## src/rtl/minilab_pkg.sv

```systemverilog
// Shared sizing constants and the loader FSM state type for the matrix-loader slice.
package minilab_pkg;

    localparam int DATA_WIDTH       = 8;
    localparam int MATRIX_COLUMNS_A = 8;

    typedef enum logic [2:0] {
        IDLE,
        REQ,
        WAIT_DATA,
        PUSH,
        DONE
    } loader_state_t;

endpackage

```

## src/rtl/word_unpacker.sv

```systemverilog
// Holds one captured memory word and walks it out one lane at a time, lane 0 first.
module word_unpacker #(
    parameter int DATA_WIDTH = minilab_pkg::DATA_WIDTH,
    parameter int LANES      = minilab_pkg::MATRIX_COLUMNS_A
) (
    input  logic                        clk,
    input  logic                        rst_n,
    input  logic                        load,
    input  logic [DATA_WIDTH*LANES-1:0] word,
    input  logic                        advance,
    output logic [DATA_WIDTH-1:0]       byte_out,
    output logic                        last_byte
);

    localparam int IW = $clog2(LANES);
    localparam int CW = IW + 1;

    logic [DATA_WIDTH*LANES-1:0] capture_reg;
    logic [CW-1:0]               byte_cnt_reg;
    logic [DATA_WIDTH-1:0]       lanes [LANES];

    generate
        for (genvar gi = 0; gi < LANES; gi++) begin : g_lane
            assign lanes[gi] = capture_reg[gi*DATA_WIDTH +: DATA_WIDTH];
        end
    endgenerate

    // The counter is one bit wider than the lane index so it parks at LANES
    // after the final lane instead of wrapping back to 0 mid-load.
    assign byte_out  = lanes[byte_cnt_reg[IW-1:0]];
    assign last_byte = (byte_cnt_reg == CW'(LANES - 1));

    always_ff @(posedge clk or negedge rst_n) begin
        if (!rst_n) begin
            capture_reg  <= '0;
            byte_cnt_reg <= '0;
        end else if (load) begin
            capture_reg  <= word;
            byte_cnt_reg <= '0;
        end else if (advance) begin
            byte_cnt_reg <= byte_cnt_reg + 1'b1;
        end
    end

endmodule

```

## src/rtl/mem_fifo_loader.sv

```systemverilog
// Reads the B vector and the A rows from memory, one word at a time, and scatters
// each word byte-by-byte into the B FIFO or the matching A-row FIFO.
module mem_fifo_loader #(
    parameter int          DATA_WIDTH       = minilab_pkg::DATA_WIDTH,
    parameter int          MATRIX_COLUMNS_A = minilab_pkg::MATRIX_COLUMNS_A,
    parameter logic [31:0] BASE_ADDR        = 32'h0
) (
    input  logic                        clk,
    input  logic                        rst_n,
    input  logic                        start,
    output logic [31:0]                 address,
    output logic                        read,
    input  logic [63:0]                 readdata,
    input  logic                        readdatavalid,
    input  logic                        waitrequest,
    output logic [DATA_WIDTH-1:0]       fifo_data,
    output logic [MATRIX_COLUMNS_A-1:0] wrreq_A,
    output logic                        wrreq_B,
    input  logic [MATRIX_COLUMNS_A-1:0] wrfull_A,
    input  logic                        wrfull_B,
    output logic                        busy,
    output logic                        done
);

    import minilab_pkg::*;

    localparam logic [3:0] LAST_ROW = 4'(MATRIX_COLUMNS_A);

    loader_state_t state_reg;
    logic [3:0]    row_cnt_reg;
    logic [31:0]   address_reg;
    logic          read_reg;
    logic          busy_reg;
    logic          done_reg;

    logic target_full;
    logic push_ok;
    logic last_byte;

    // Row 0 is the B vector; row k (1..N) feeds A FIFO k-1.
    always_comb begin
        target_full = wrfull_B;
        for (int i = 0; i < MATRIX_COLUMNS_A; i++) begin
            if (row_cnt_reg == 4'(i + 1)) begin
                target_full = wrfull_A[i];
            end
        end
    end

    assign push_ok = (state_reg == PUSH) && !target_full;
    assign wrreq_B = push_ok && (row_cnt_reg == 4'd0);

    generate
        for (genvar gi = 0; gi < MATRIX_COLUMNS_A; gi++) begin : g_wrreq
            assign wrreq_A[gi] = push_ok && (row_cnt_reg == 4'(gi + 1));
        end
    endgenerate

    word_unpacker #(
        .DATA_WIDTH (DATA_WIDTH),
        .LANES      (MATRIX_COLUMNS_A)
    ) u_unpacker (
        .clk       (clk),
        .rst_n     (rst_n),
        .load      ((state_reg == WAIT_DATA) && readdatavalid),
        .word      (readdata),
        .advance   (push_ok),
        .byte_out  (fifo_data),
        .last_byte (last_byte)
    );

    always_ff @(posedge clk or negedge rst_n) begin
        if (!rst_n) begin
            state_reg   <= IDLE;
            row_cnt_reg <= '0;
            address_reg <= '0;
            read_reg    <= 1'b0;
            busy_reg    <= 1'b0;
            done_reg    <= 1'b0;
        end else begin
            done_reg <= 1'b0;
            case (state_reg)
                IDLE: begin
                    if (start) begin
                        state_reg   <= REQ;
                        row_cnt_reg <= '0;
                        address_reg <= BASE_ADDR;
                        read_reg    <= 1'b1;
                        busy_reg    <= 1'b1;
                    end
                end
                REQ: begin
                    if (!waitrequest) begin
                        read_reg  <= 1'b0;
                        state_reg <= WAIT_DATA;
                    end
                end
                WAIT_DATA: begin
                    if (readdatavalid) begin
                        state_reg <= PUSH;
                    end
                end
                PUSH: begin
                    if (push_ok && last_byte) begin
                        if (row_cnt_reg == LAST_ROW) begin
                            state_reg <= DONE;
                            done_reg  <= 1'b1;
                        end else begin
                            row_cnt_reg <= row_cnt_reg + 4'd1;
                            address_reg <= BASE_ADDR + 32'(row_cnt_reg + 4'd1);
                            read_reg    <= 1'b1;
                            state_reg   <= REQ;
                        end
                    end
                end
                DONE: begin
                    busy_reg  <= 1'b0;
                    state_reg <= IDLE;
                end
                default: state_reg <= IDLE;
            endcase
        end
    end

    assign address = address_reg;
    assign read    = read_reg;
    assign busy    = busy_reg;
    assign done    = done_reg;

endmodule

```

## config.mk

```make
export PLATFORM = ihp-sg13g2
export DESIGN_NAME = mem_fifo_loader
export DESIGN_NICKNAME = d
export VERILOG_FILES = /design/src/rtl/minilab_pkg.sv /design/src/rtl/word_unpacker.sv /design/src/rtl/mem_fifo_loader.sv
export SDC_FILE = /design/constraint.sdc
export NUM_CORES = 1
export LEC_CHECK = 0
export ABC_AREA = 1
export BUFFER_PORTS_ARGS = -buffer_cell sg13g2_buf_4
export CAP_MARGIN = 10
export CORE_MARGIN = 20
export CORE_UTILIZATION = 49
export DETAILED_ROUTE_END_ITERATION = 10
export PLACE_DENSITY = 0.77
export REMOVE_ABC_BUFFERS = 1
export SETUP_SLACK_MARGIN = 0.4
export SLEW_MARGIN = 10
export SYNTH_ARGS = -nofsm -noshare
export SYNTH_HDL_FRONTEND = slang
export SYNTH_SLANG_ARGS = --single-unit
```

## constraint.sdc

```tcl
create_clock -name clk -period 3.85 [get_ports clk]
set_input_delay 0.77 -clock clk [delete_from_list [all_inputs] [get_ports clk]]
set_output_delay 0.77 -clock clk [all_outputs]
set_load 0.005 [all_outputs]
```

==> reports/summary.md, run 1 <==
The initial utilization of the core area, before any placement, comes to 50.9%. The launching element type of the critical path was a primary input. The count of cells in the finished layout, fillers not included, comes to 536. The worst reg2reg path depth came out at 7. For this run, the slowest stage of the critical path takes 0.15 ns. TritonCTS created 17 clock buffers. For this run, the leading register cell type out of synthesis is sg13g2_dfrbpq_1.

The initial antenna violation count is 0, and the number of I/O port buffers is 102. The setup slack after placement came out at 1.23 ns. The logs give 0.00415 ns for the post-route clock skew and 12200 µm for the HPWL after detailed placement.

The logs give 3049 for the detailed-route via count and 29.8% for the part of the total power dissipated in combinational logic. The max-fanout violation count was 1; the post-cts hold buffer count was 0. The maximum level of the CTS H-tree was 4. The tree is rooted in a sg13g2_buf_4. In this run, placement finished with an instance count of 518. The count of nets left with antenna violations after detail routing came out at 0.

The routed length per placed instance is 28.1 µm. The number of pins with negative max-slew slack in the final report came out at 0. Measured against its own limit, the worst slew margin works out to 87.7%. The final worst hold slack came out at 0.302 ns. The switching power was 786 µW; the share of layout cells above drive strength 1 was 26.9%. Once placement finished, the instance area stood at 8810 µm². The synthesized design contains 79 register bits. At the worst endpoint, the arrival time is 1.85 ns.

The post-CTS resize count was 0. The largest individual stage delay along the critical path comes from the cell sg13g2_buf_1. Power comes to 3.26 mW.

In the synthesized netlist, the number of instances is 397. The growth of design area from synthesis to finish is 27.7%. Tracing the worst setup path back leads to its startpoint at wrfull_A[0].

After synthesis, the cell types taking the most area are sg13g2_dfrbpq_1 (54%), sg13g2_mux2_1 (16%), sg13g2_buf_1 (4.2%). The number of filler instances in the final layout came out at 672. The register with the most flip-flops in the layout has 64 of them. The flow ran to the end, but the final reports show violations.

Grouping stages by cell kind, the critical path spends the most delay in simple AND/OR/NAND/NOR gates. After layout, the minimum clock period comes to 2.62 ns. The run gives 8.08% as the overall global routing resource usage. The switching part of the total power works out to 24.1%. In this run the static leakage power is 384 nW.

For the total core area, the log shows 14200 µm². Required time of the critical path: 3.08 ns. The design area is 9210 µm². The maximum frequency from static timing analysis was 382 MHz.

Setup violations remaining at the end of the flow were counted as 0. For the number of buffers on the longest clock path, the log shows 2. The destination of the critical timing path was wrreq_B. Synthesis instantiated 28 different standard cells from the library. Traced cell by cell, the critical path runs through buf_4 -> inv_1 -> nand3_1 -> nand3_1 -> nand2_1 -> nand2_2 -> nand2_2 -> nand2_2 -> nand2_2 -> nand2_2 -> nand2_2 -> nand2_2 -> inv_1 -> buf_1 -> nor3_1 -> buf_4. At the end of routability-driven placement, the weighted congestion stood at 0.558. The logs give 3463 for the number of global-route vias before repair and 15100 µm for the wire length after detailed routing.

During I/O placement, the number of pins put on the boundary was 130. The final reports fail on max-fanout violations. The fraction of power consumed by the clock network is 16.1%.

Among the stages of the critical path, the cell type that occurs most often is sg13g2_nand2_2. Worst min-delay path category: reg2reg. Using the TritonRoute via totals, the vias-per-cell ratio works out to 5.69. The final critical path takes up 68.1% of the cycle. Power density over the cells: 353 nW/µm². Each instance of the synthesized netlist takes up on average 18.2 µm².

The endpoint class of the critical path is a primary output. The netlist area before placement came out at 7210 µm². By startpoint and endpoint, the worst setup path is classified as in2out.

Summed over all nets, wire length on Metal3 after detailed routing comes to 7220 µm. For the final net count, the log shows 615. By instance count, the leading cell after synthesis is sg13g2_dfrbpq_1.

Maximum vdd drop: 0.00397 V. The routed length on Metal2 is 7720 µm. Wire segments on Metal4 add up to 114 µm in the final route. The run gives 0 as the well tap count. Of the total power, registers draw 54.1%.

After the first detailed-routing iteration, the DRC count stood at 158. Number of warnings printed during yosys synthesis: 1. By count the netlist is led by sg13g2_dfrbpq_1 (79), sg13g2_mux2_1 (65), sg13g2_buf_1 (42). Setup repair after global routing left no endpoint under its margin. The first global-routing pass estimated 23400 µm of wire. The critical register-to-register path endpoint is u_unpacker.capture_reg[39].

The number of buffers and inverters on the critical path is 5. The actual slew at the worst max-slew pin works out to 0.310 ns. Setup slack closes at 1.23 ns.

The origin of the critical flop-to-flop path is state_reg[2]. Across all register-to-register paths, the minimum setup slack is 2.12 ns. In the final timing run, aggregate negative setup slack is 0 ns. The synthesized design devotes to its leading area cell type 53.7% of total area. Entering global routing, the biggest net connects 17 pins. The total overflow left after global routing is 0.

Internal power comes to 2.47 mW. The diode insertion count for antenna repair is 0. The first detailed-routing pass ran for 4 iterations. Clock insertion delay at the later pin of the skew report: 0.34 ns. Library cell occupying the most area in the post-synthesis netlist: sg13g2_dfrbpq_1. The number of remaining DRC errors is 0. Depth of the critical timing path with buffers and inverters included: 16. The row count is 31. Post-CTS setup buffer count: 0. The logs give 65.0% for the final core utilization and 0 for the hold violation total from the final report. The overall die width was 161 µm.

Clock transition time at the flip-flop clock pins of the worst setup and hold paths: 0.03 ns. The die area is 26000 µm², and the post-synthesis sequential area ratio is 53.7%. Measured along the y axis, the die boundary spans 161 µm.

TritonCTS built the clock tree. Across the run, the number of max-cap violations was 0. In this run the worst path has a maximum fanout of 8. Clock tree synthesis found a total of 79 sinks.
## cells by family after synthesis
logic type | after synthesis | synth area share (%)
AND/OR/NAND/NOR | 104 | 12.4
buffers and inverters | 77 | 7.35
flip-flops | 79 | 53.7
AO/OA/AOI/OAI | 71 | 10.2
other | 1 | 0.101
multiplexers | 65 | 16.4
## worst min path at each step
stage / startpoint / end / slack [ns] / cells past startpoint
after global placement: read / read / 0.28 / 2
final: read / read / 0.30 / 2
after floorplan: read / read / 0.27 / 2
after CTS: read / read / 0.30 / 2
after global routing: read / read / 0.31 / 2
after detailed placement: read / read / 0.29 / 2
## cell usage in the layout, fill, tap and decap left out, drive strengths merged, types with 10 or more instances in the layout
cell type and n:
a21oi 22, a221oi 11, buf 156, dfrbpq 79, inv 34, mux2 65, nand2 47, nor2 27
nor2b 10, o21ai 27, tielo 27
## per-layer routing
metal | vias to the layer above | share of wire (%) | global-route usage (%)
Metal1 | 1640 | - | -
Metal2 | 1384 | 51 | 19.1
Metal5 | - | 0 | 0
Metal3 | 25 | 48 | 13.8
Metal4 | 0 | 0.76 | 0
## cell type report
class	count	area, µm²	share of cell area, %
Clock buffer	17	392	4.26
Inverter	33	192	2.09
Clock inverter	1	5.44	0.0591
Sequential cell	79	3870	42.0
Tie cell	27	196	2.13
Timing Repair Buffer	139	1750	19.0
Multi-Input combinational cell	240	2810	30.5
## power groups by stage
stage,combinational [mW],clock [mW],sequential [mW]
6_report,0.969,0.525,1.76
5_1_grt,1.08,0.564,1.79
4_1_cts,0.979,0.533,1.76
3_5_place_dp,0.968,0,1.78
3_3_place_gp,0.953,0,1.76
2_1_floorplan,0.637,0,1.74
## worst min-delay path: cells and delay by family (launching register included)
family	cells	cell delay, ns
and+or+nand+nor	2	0.08
DFF	1	0.18
No activity file was read; power rests on OpenSTA's default activity.
==> run 2, diff against run 1 <==
==> constraint.sdc (replaced) <==
create_clock -name clk -period 2.7 [get_ports clk]
set_input_delay 0.54 -clock clk [delete_from_list [all_inputs] [get_ports clk]]
set_output_delay 0.54 -clock clk [all_outputs]
set_load 0.005 [all_outputs]
==> run 2 against run 1 <==
Compared with the run above:
- the run still ends with max-fanout violations unresolved
- sequential power rose by 43%
- sequential share of layout area barely moved
- routed wire length barely moved
- non-clock buffer count fell by 1
- critical path depth fell by 3
- clock power rose by 41%
- die area did not move
- clock-buffer cell count did not move
- via count rose by 1.5%
- flip-flop and latch count did not move
- critical path type is now reg2out
- largest cell class unchanged
- highest routed layer unchanged
==> reports/summary.md, run 2 (synthesized netlist as in run 1, its figures left out) <==
The run finished, with violations left. The checks that failed: max-fanout violations. For the worst setup path, the data required time is 2.16 ns. The hold violation total from the final report came out at 0.

The tools report the launching element type of the critical path as a flip-flop. The root buffer cell chosen for the clock tree is sg13g2_buf_4. For flop-to-flop paths, the worst setup slack is 1.04 ns. Once layout is done, the placed cells without fillers occupy 9240 µm². Dividing the detail-routed via count by the number of cells gives 5.78. Setup violations remaining at the end of the flow were counted as 0. The share of layout cells above drive strength 1 is 29.2%, and the number of global-route vias before repair is 3401.

The minimum clock period is 2.14 ns, and the clock sink count is 79. The worst setup path is captured at a primary output. The critical path starts at state_reg[0]. Worst reg2reg path depth: 8. The number of pins with negative max-slew slack in the final report came out at 0. For the number of buffers on the longest clock path, the log shows 2. For the diode insertion count for antenna repair, the log shows 0. For the routed wire length on Metal4, the log shows 265 µm. The floorplan step defined a core boundary enclosing 14200 µm². The maximum vdd drop came out at 0.00503 V. The first detailed-routing pass ran for 4 iterations. The clock arrives with 0.00431 ns of skew.

Summing internal, switching and leakage power gives 4.66 mW. The die outline height is 161 µm. Wires add up to 15100 µm.

The routed length per placed instance was 28.1 µm; the pin count of the biggest net entering global routing was 17. The detailed router put a total of 7520 µm of wire on Metal2. Global routing consumed, over all layers together, 8.03% of the routing resources. The count of max-cap constraint violations came out at 0. The top-level I/O count came out at 130.

For this block, the via count after detailed routing is 3094. For the tightest slew margin relative to the limit, the log shows 86.0%. The tools report the HPWL after detailed placement as 12100 µm. The number of flip-flops under the largest register name is 64, and the final cycle utilization of the critical path is 79.4%. TritonCTS built the clock tree. At the pin with the least slew margin, the transition time is 0.352 ns.

The commonest non-fill, non-tap cell in the layout was sg13g2_buf_4. The tools report the overflow left after global routing as 0. Following the worst setup path forward leads to its endpoint at wrreq_B. The clock insertion delay at the later pin of the skew report is 0.33 ns, and the max-fanout violation count is 1. The path class of the tightest hold or removal check is reg2reg.

The number of I/O port buffers is 102. Compared with the post-synthesis result, the final layout area differs by 28.1%. Wire segments on Metal3 add up to 7270 µm in the final route.

Along the worst path, the maximum fanout reaches 8. The design received a total of 0 well taps at floorplan. Hold is met by 0.306 ns. The run gives 4 as the maximum level of the CTS H-tree. Dividing total power by cell area gives a power density of 504 nW/µm².

Placer congestion estimate: 0.561. The die is 161 µm wide. The clock transition time at the flip-flop clock pins of the worst setup and hold paths works out to 0.03 ns. After the last flow step, the layout net total stands at 614. In the routed design, unresolved DRC markers number 0. The leakage power summed over all cells is 375 nW, and the post-cts hold buffer count is 0. The origin of the critical flop-to-flop path was state_reg[2]. Based on the critical path, the design can be clocked at up to 467 MHz. The tools report the worst path arrival time as 1.60 ns. Row count: 31. The effective utilization at floorplan is 50.9%, and the die area is 26000 µm². Setup repair after global routing left no endpoint under its margin. The library cells used most frequently in the layout, excluding fill and tap cells, are sg13g2_buf_4 (105), sg13g2_dfrbpq_1 (74), sg13g2_mux2_1 (65).

The path type of the worst setup path is reg2out. The placed instances occupy a cell area of 8810 µm². For the initial antenna violation count, the log shows 0. The top layer reached by signal wires was Metal4.

The count of nets left with antenna violations after detail routing was 0; the number of buffers created by CTS was 17. Violation count after the first detailed-routing iteration: 148. The worst register-to-register path ends at u_unpacker.capture_reg[13]. The first global-routing pass estimated 23400 µm of wire.
==> run 2: cell types whose count changed in the layout (fill, tap and decap cells not counted), sizes merged <==
cell	previous run	this run
buf	156	155
==> run 2: cell type report <==
type / count / area [µm²]
clock inverters: 1 / 5.44
flip-flops and latches: 79 / 3880
fillers: 708 / 4940
tie cells: 27 / 196
inverters: 33 / 192
repair buffers: 138 / 1760
multi-input cells: 240 / 2810
clock buffers: 17 / 392
==> run 2: layer usage <==
layer,global-route usage [%],vias up
Metal2,19.0,1401
Metal5,0,-
Metal3,13.7,53
Metal1,-,1640
Metal4,0,0
==> run 2: worst max-delay path, stage by stage, from the launching register on <==
cell and delay (ns):
sg13g2_dfrbpq_1 0.21, sg13g2_inv_1 0.07, sg13g2_nor3_2 0.13, sg13g2_buf_4 0.16
sg13g2_inv_2 0.04, sg13g2_nor2_2 0.06, sg13g2_inv_2 0.05, sg13g2_nor2_2 0.07
sg13g2_inv_2 0.04, sg13g2_nand2_2 0.05, sg13g2_inv_1 0.07, sg13g2_buf_4 0.11
sg13g2_nor3_1 0.10, sg13g2_buf_4 0.12
==> run 2: repair_timing <==
| action | 4_1_cts | 5_1_grt |
|---|---|---|
| resized for setup | 1 | 10 |
| setup endpoints to repair | 1 | 10 |
| setup buffers | 0 | 0 |
| cloned | 0 | 0 |
==> run 2: per-stage QoR <==
stage	instances	util (%)	worst slack, ns	setup TNS (ns)
after floorplan	379	-	-0.449	-29.52
after global placement	517	62.2	0.611	0
after detailed placement	517	62.2	0.565	0
after CTS	535	65.0	0.405	0
after global routing	535	65.2	0.400	0
final	535	65.2	0.557	0
==> run 2: power by group <==
part	internal, mW	total (mW)	switching (mW)
Combinational	0.762	1.41	0.649
Sequential	2.33	2.51	0.184
Clock	0.447	0.740	0.293
Total	3.53	4.66	1.13
==> run 2: how the worst min path moves through the flow <==
stage / end / startpoint / cells after the start / slack [ns]
detailed placement: u_unpacker.capture_reg[43] / u_unpacker.capture_reg[43] / 2 / 0.30
CTS: u_unpacker.capture_reg[43] / u_unpacker.capture_reg[43] / 2 / 0.31
global route: u_unpacker.capture_reg[9] / u_unpacker.capture_reg[9] / 2 / 0.32
global placement: read / read / 2 / 0.29
floorplan: read / read / 2 / 0.27
finish: read / read / 2 / 0.31
==> run 3, diff against run 2 <==
--- a/config.mk
+++ b/config.mk
@@ -5,13 +5,13 @@
 export SDC_FILE = /design/constraint.sdc
 export NUM_CORES = 1
 export LEC_CHECK = 0
-export ABC_AREA = 1
+export ABC_AREA = 0
 export BUFFER_PORTS_ARGS = -buffer_cell sg13g2_buf_4
 export CAP_MARGIN = 10
 export CORE_MARGIN = 20
-export CORE_UTILIZATION = 49
+export CORE_UTILIZATION = 48
 export DETAILED_ROUTE_END_ITERATION = 10
-export PLACE_DENSITY = 0.77
+export PLACE_DENSITY = 0.79
 export REMOVE_ABC_BUFFERS = 1
 export SETUP_SLACK_MARGIN = 0.4
 export SLEW_MARGIN = 10
==> constraint.sdc (replaced) <==
create_clock -name clk -period 1.87 [get_ports clk]
set_input_delay 0.374 -clock clk [delete_from_list [all_inputs] [get_ports clk]]
set_output_delay 0.374 -clock clk [all_outputs]
set_load 0.005 [all_outputs]
==> run 3 against run 2 <==
Compared with the run above:
- the flow finishes with violations (max-fanout violations, negative setup slack)
- worst setup slack lost 0.66 ns
- utilization is 3.5 points higher
- flip-flop and latch count is the same
- synthesized cell count is 17% lower
- clock skew about the same
- clock-buffer cell count did not move
- register-to-register slack lost 1.1 ns
- non-clock buffer count increased by 38
- critical endpoint is now u_unpacker.byte_cnt_reg[3]
- largest cell class unchanged
- largest power group unchanged
==> reports/summary.md, run 3 <==
The actual slew at the worst max-slew pin is 0.243 ns. The design received a total of 0 well taps at floorplan. The checks that failed: max-fanout violations, negative setup slack. For this design, the CTS-stage hold fixing added 0 buffers.

The overall die width was 163 µm; the vias per cell was 5.90. Across all layers, the routed design uses 2983 vias. Synthesis inferred 79 register bits.

For this run, global-route usage on Metal4 was measured as 0.534%. The commonest cells after synthesis are sg13g2_dfrbpq_1 (79), sg13g2_mux2_1 (74), sg13g2_buf_1 (36). The pin count of the biggest net entering global routing was 17. Hold is met by 0.234 ns. The cell area that synthesis handed to floorplanning was 7290 µm².

The peak fanout along the critical path was 7. The critical path goes through mux2_2 -> nand3_1 -> nand4_1 -> buf_2 -> buf_1 -> buf_1 -> buf_1 -> buf_2 -> buf_8 -> buf_1 -> buf_1 -> buf_1 -> buf_1 -> buf_1 -> buf_1 -> a21o_1 -> o21ai_1 -> a21oi_1. The number of I/O port buffers was 102. The number of global-route vias before repair was 3292; the number of flip-flops under the largest register name was 64. The clock insertion delay at the later pin of the skew report was 0.33 ns. The run finished, with violations left. A synthesized cell averages 22.1 µm². For the placer congestion estimate, the log shows 0.559.

The synthesized design spends more area on one cell type than any other, namely sg13g2_dfrbpq_1. From synthesis to final layout, the design area changed by 35.7%. The count of nets left with antenna violations once routing finished came out at 0. TritonCTS built the clock tree.

The total overflow left after global routing is 0. Clock tree synthesis inserted a total of 17 buffers. The logs give 15300 µm for the wire length after detailed routing and 0.00403 ns for the post-route clock skew. Across every metal layer, demand over resource in global routing totals 7.78%. After floorplanning, the core was divided into 31 placement rows. In this run the deepest clock path goes through 2 buffers. The library cells used most frequently in the layout, excluding fill and tap cells, are sg13g2_buf_4 (95), sg13g2_mux2_1 (74), sg13g2_dfrbpq_1 (72).

The finished cells cover 9890 µm². Clock transition time at the flip-flop clock pins of the worst setup and hold paths: 0.03 ns. For the worst setup path, the data required time is 2.07 ns.

The highest cell delay on the worst timing path came out at 0.24 ns. The logs give 79 for the clock sink count and 6 for the final setup violation count. The routed length per placed instance was 30.2 µm.

Setup repair after global routing could not meet its margin everywhere. Among all stages on the critical path, the largest delay is contributed by sg13g2_dfrbpq_2. 130 I/O pins were placed. Worst path arrival time: 2.17 ns. Static timing analysis puts the maximum clock frequency at 508 MHz. The top cell type by area accounts for 53.1% of the synthesized area.

Counting every instance in the synthesized netlist gives 330. The worst setup path is captured at a flip-flop. Among all cell types in the netlist, the one instantiated most often is sg13g2_dfrbpq_1.

The detailed router finished its first iteration with 187 violations. The worst pin sits at a relative slew slack of 90.3%. The root buffer selected by CTS is sg13g2_buf_4. The number of different library cells used by synthesis comes to 31. The run gives -0.221 ns as the final setup TNS. The run gives 4 as the first-pass iteration count of the detailed router. The tools report the total core area as 14400 µm². After detailed placement, the total cell area comes to 8880 µm². The die is 163 µm tall. Initial antenna violation count: 0.

The run gives 1 as the max-fanout violation count. Number of pins with negative max-slew slack in the final report: 0. Leaving out fill and tap cells, the most frequent cell in the layout is sg13g2_buf_4. Cell seen most often among critical-path stages: sg13g2_buf_1.

The layer flagged by global routing as most heavily used is Metal2. Effective utilization at floorplan: 50.6%. After detailed placement, the design holds a cell count of 455. The worst setup path is of the reg2reg kind. For the leakage power summed over all cells, the log shows 374 nW. The most instantiated flip-flop cell in the synthesis netlist is sg13g2_dfrbpq_1.

The filler cells instantiated in the layout total 625. The HPWL after detailed placement was 11600 µm; the wire length of the first global-routing pass was 23100 µm. The logs give 18.7% for the global-route Metal2 utilization and 585 for the final net count.

The count of max-cap constraint violations was 0; the diode insertion count for antenna repair was 0. The tools report the hold violation total from the final report as 0. Global routing used 12.6% of the available Metal3 tracks. Sorting the synthesized cells by area gives the leading types as sg13g2_dfrbpq_1 (53%), sg13g2_mux2_1 (18%), sg13g2_mux4_1 (8.4%). VDD sags by at most 0.00886 V. The power density over the cells works out to 807 nW/µm².

For the die area, the log shows 26600 µm². Post-synthesis sequential area ratio: 53.1%. The share of layout cells above drive strength 1 was 34.4%. For this run, design rule violations remaining after detail routing come to 0.

The tools report the maximum level of the CTS H-tree as 4. Minimum clock period: 1.97 ns. The worst setup path is launched from a flip-flop.

The tools report the setup slack after layout as -0.0979 ns. Filler-free cell count of the finished design: 506. Dividing the final minimum period by the clock period gives 105%. Worst min-delay path category: in2reg. The run gives 1 as the number of warnings printed during yosys synthesis.
==> run 3: cell count changes after synthesis, sizes merged, moves of 11 or more <==
cell / change
a21oi: -11
nand2: -32
mux4: +16
mux2: +11
o21ai: -18
inv: -23
==> run 3: what timing repair did <==
action                                  CTS  global route
gates cloned                              0             0
pin swaps                                 8             9
setup buffers                            25             8
resized for setup                        25            41
endpoints found under the setup margin   18            24
==> run 3: power by group <==
group	internal (mW)	switching [mW]	total, mW
combinational	2.11	1.09	3.20
clock	0.645	0.420	1.06
sequential	3.38	0.335	3.72
==> run 3: per-stage QoR <==
step / setup WS (ns) / util (%) / power (mW)
after floorplan: -0.133 / - / 5.28
after global placement: 0.243 / 61.7 / 6.05
after detailed placement: 0.159 / 61.7 / 6.12
after CTS: 0.101 / 66.5 / 7.46
after global routing: -0.162 / 68.7 / 8.36
final: -0.0979 / 68.7 / 7.98
==> run 3: cells by family (layout without fill, tap and decap cells) <==
logic type,Yosys count,after routing,synth area share (%)
other,1,27,0.0996
XOR/XNOR,1,1,0.199
flip-flops,79,79,53.1
multiplexers,92,92,27.3
AND/OR/NAND/NOR,71,71,8.46
AO/OA/AOI/OAI,32,32,4.63
buffers and inverters,54,204,6.17
==> run 3: worst paths after layout <==
check,to,slack (ns),cells past startpoint,startpoint
setup / recovery,u_unpacker.byte_cnt_reg[3],-0.1,18,row_cnt_reg[1]
setup reg to reg,u_unpacker.byte_cnt_reg[3],-0.1,18,row_cnt_reg[1]
hold reg to reg,busy,0.29,2,busy
hold / removal,u_unpacker.capture_reg[6],0.23,2,readdata[6]
min in group asynchronous,u_unpacker.capture_reg[34],0.26,1,rst_n
max in group asynchronous,address[4],1.11,3,rst_n
==> run 3: area by class of cell <==
class	instances	area [µm²]	share of cell area [%]
clock buffer	17	392	3.96
tie	27	196	1.98
sequential	79	3880	39.3
timing repair buffer	176	2320	23.4
multi-input combinational	196	3040	30.8
inverter	10	56.2	0.569
clock inverter	1	5.44	0.0550
==> run 3: layer usage <==
layer / wire length (µm) / vias up
Metal5: 0 / -
Metal4: 509 / 0
Metal3: 6800 / 94
Metal1: - / 1561
Metal2: 7980 / 1328
==> run 3: worst max-delay path, delay by kind of cell (launching register included) <==
kind                   cells  cell delay, ns
AOI/OAI and AO/OA          3            0.27
buffers and inverters     12            0.91
DFF                        1            0.24
muxes                      1            0.20
and+or+nand+nor            2            0.23
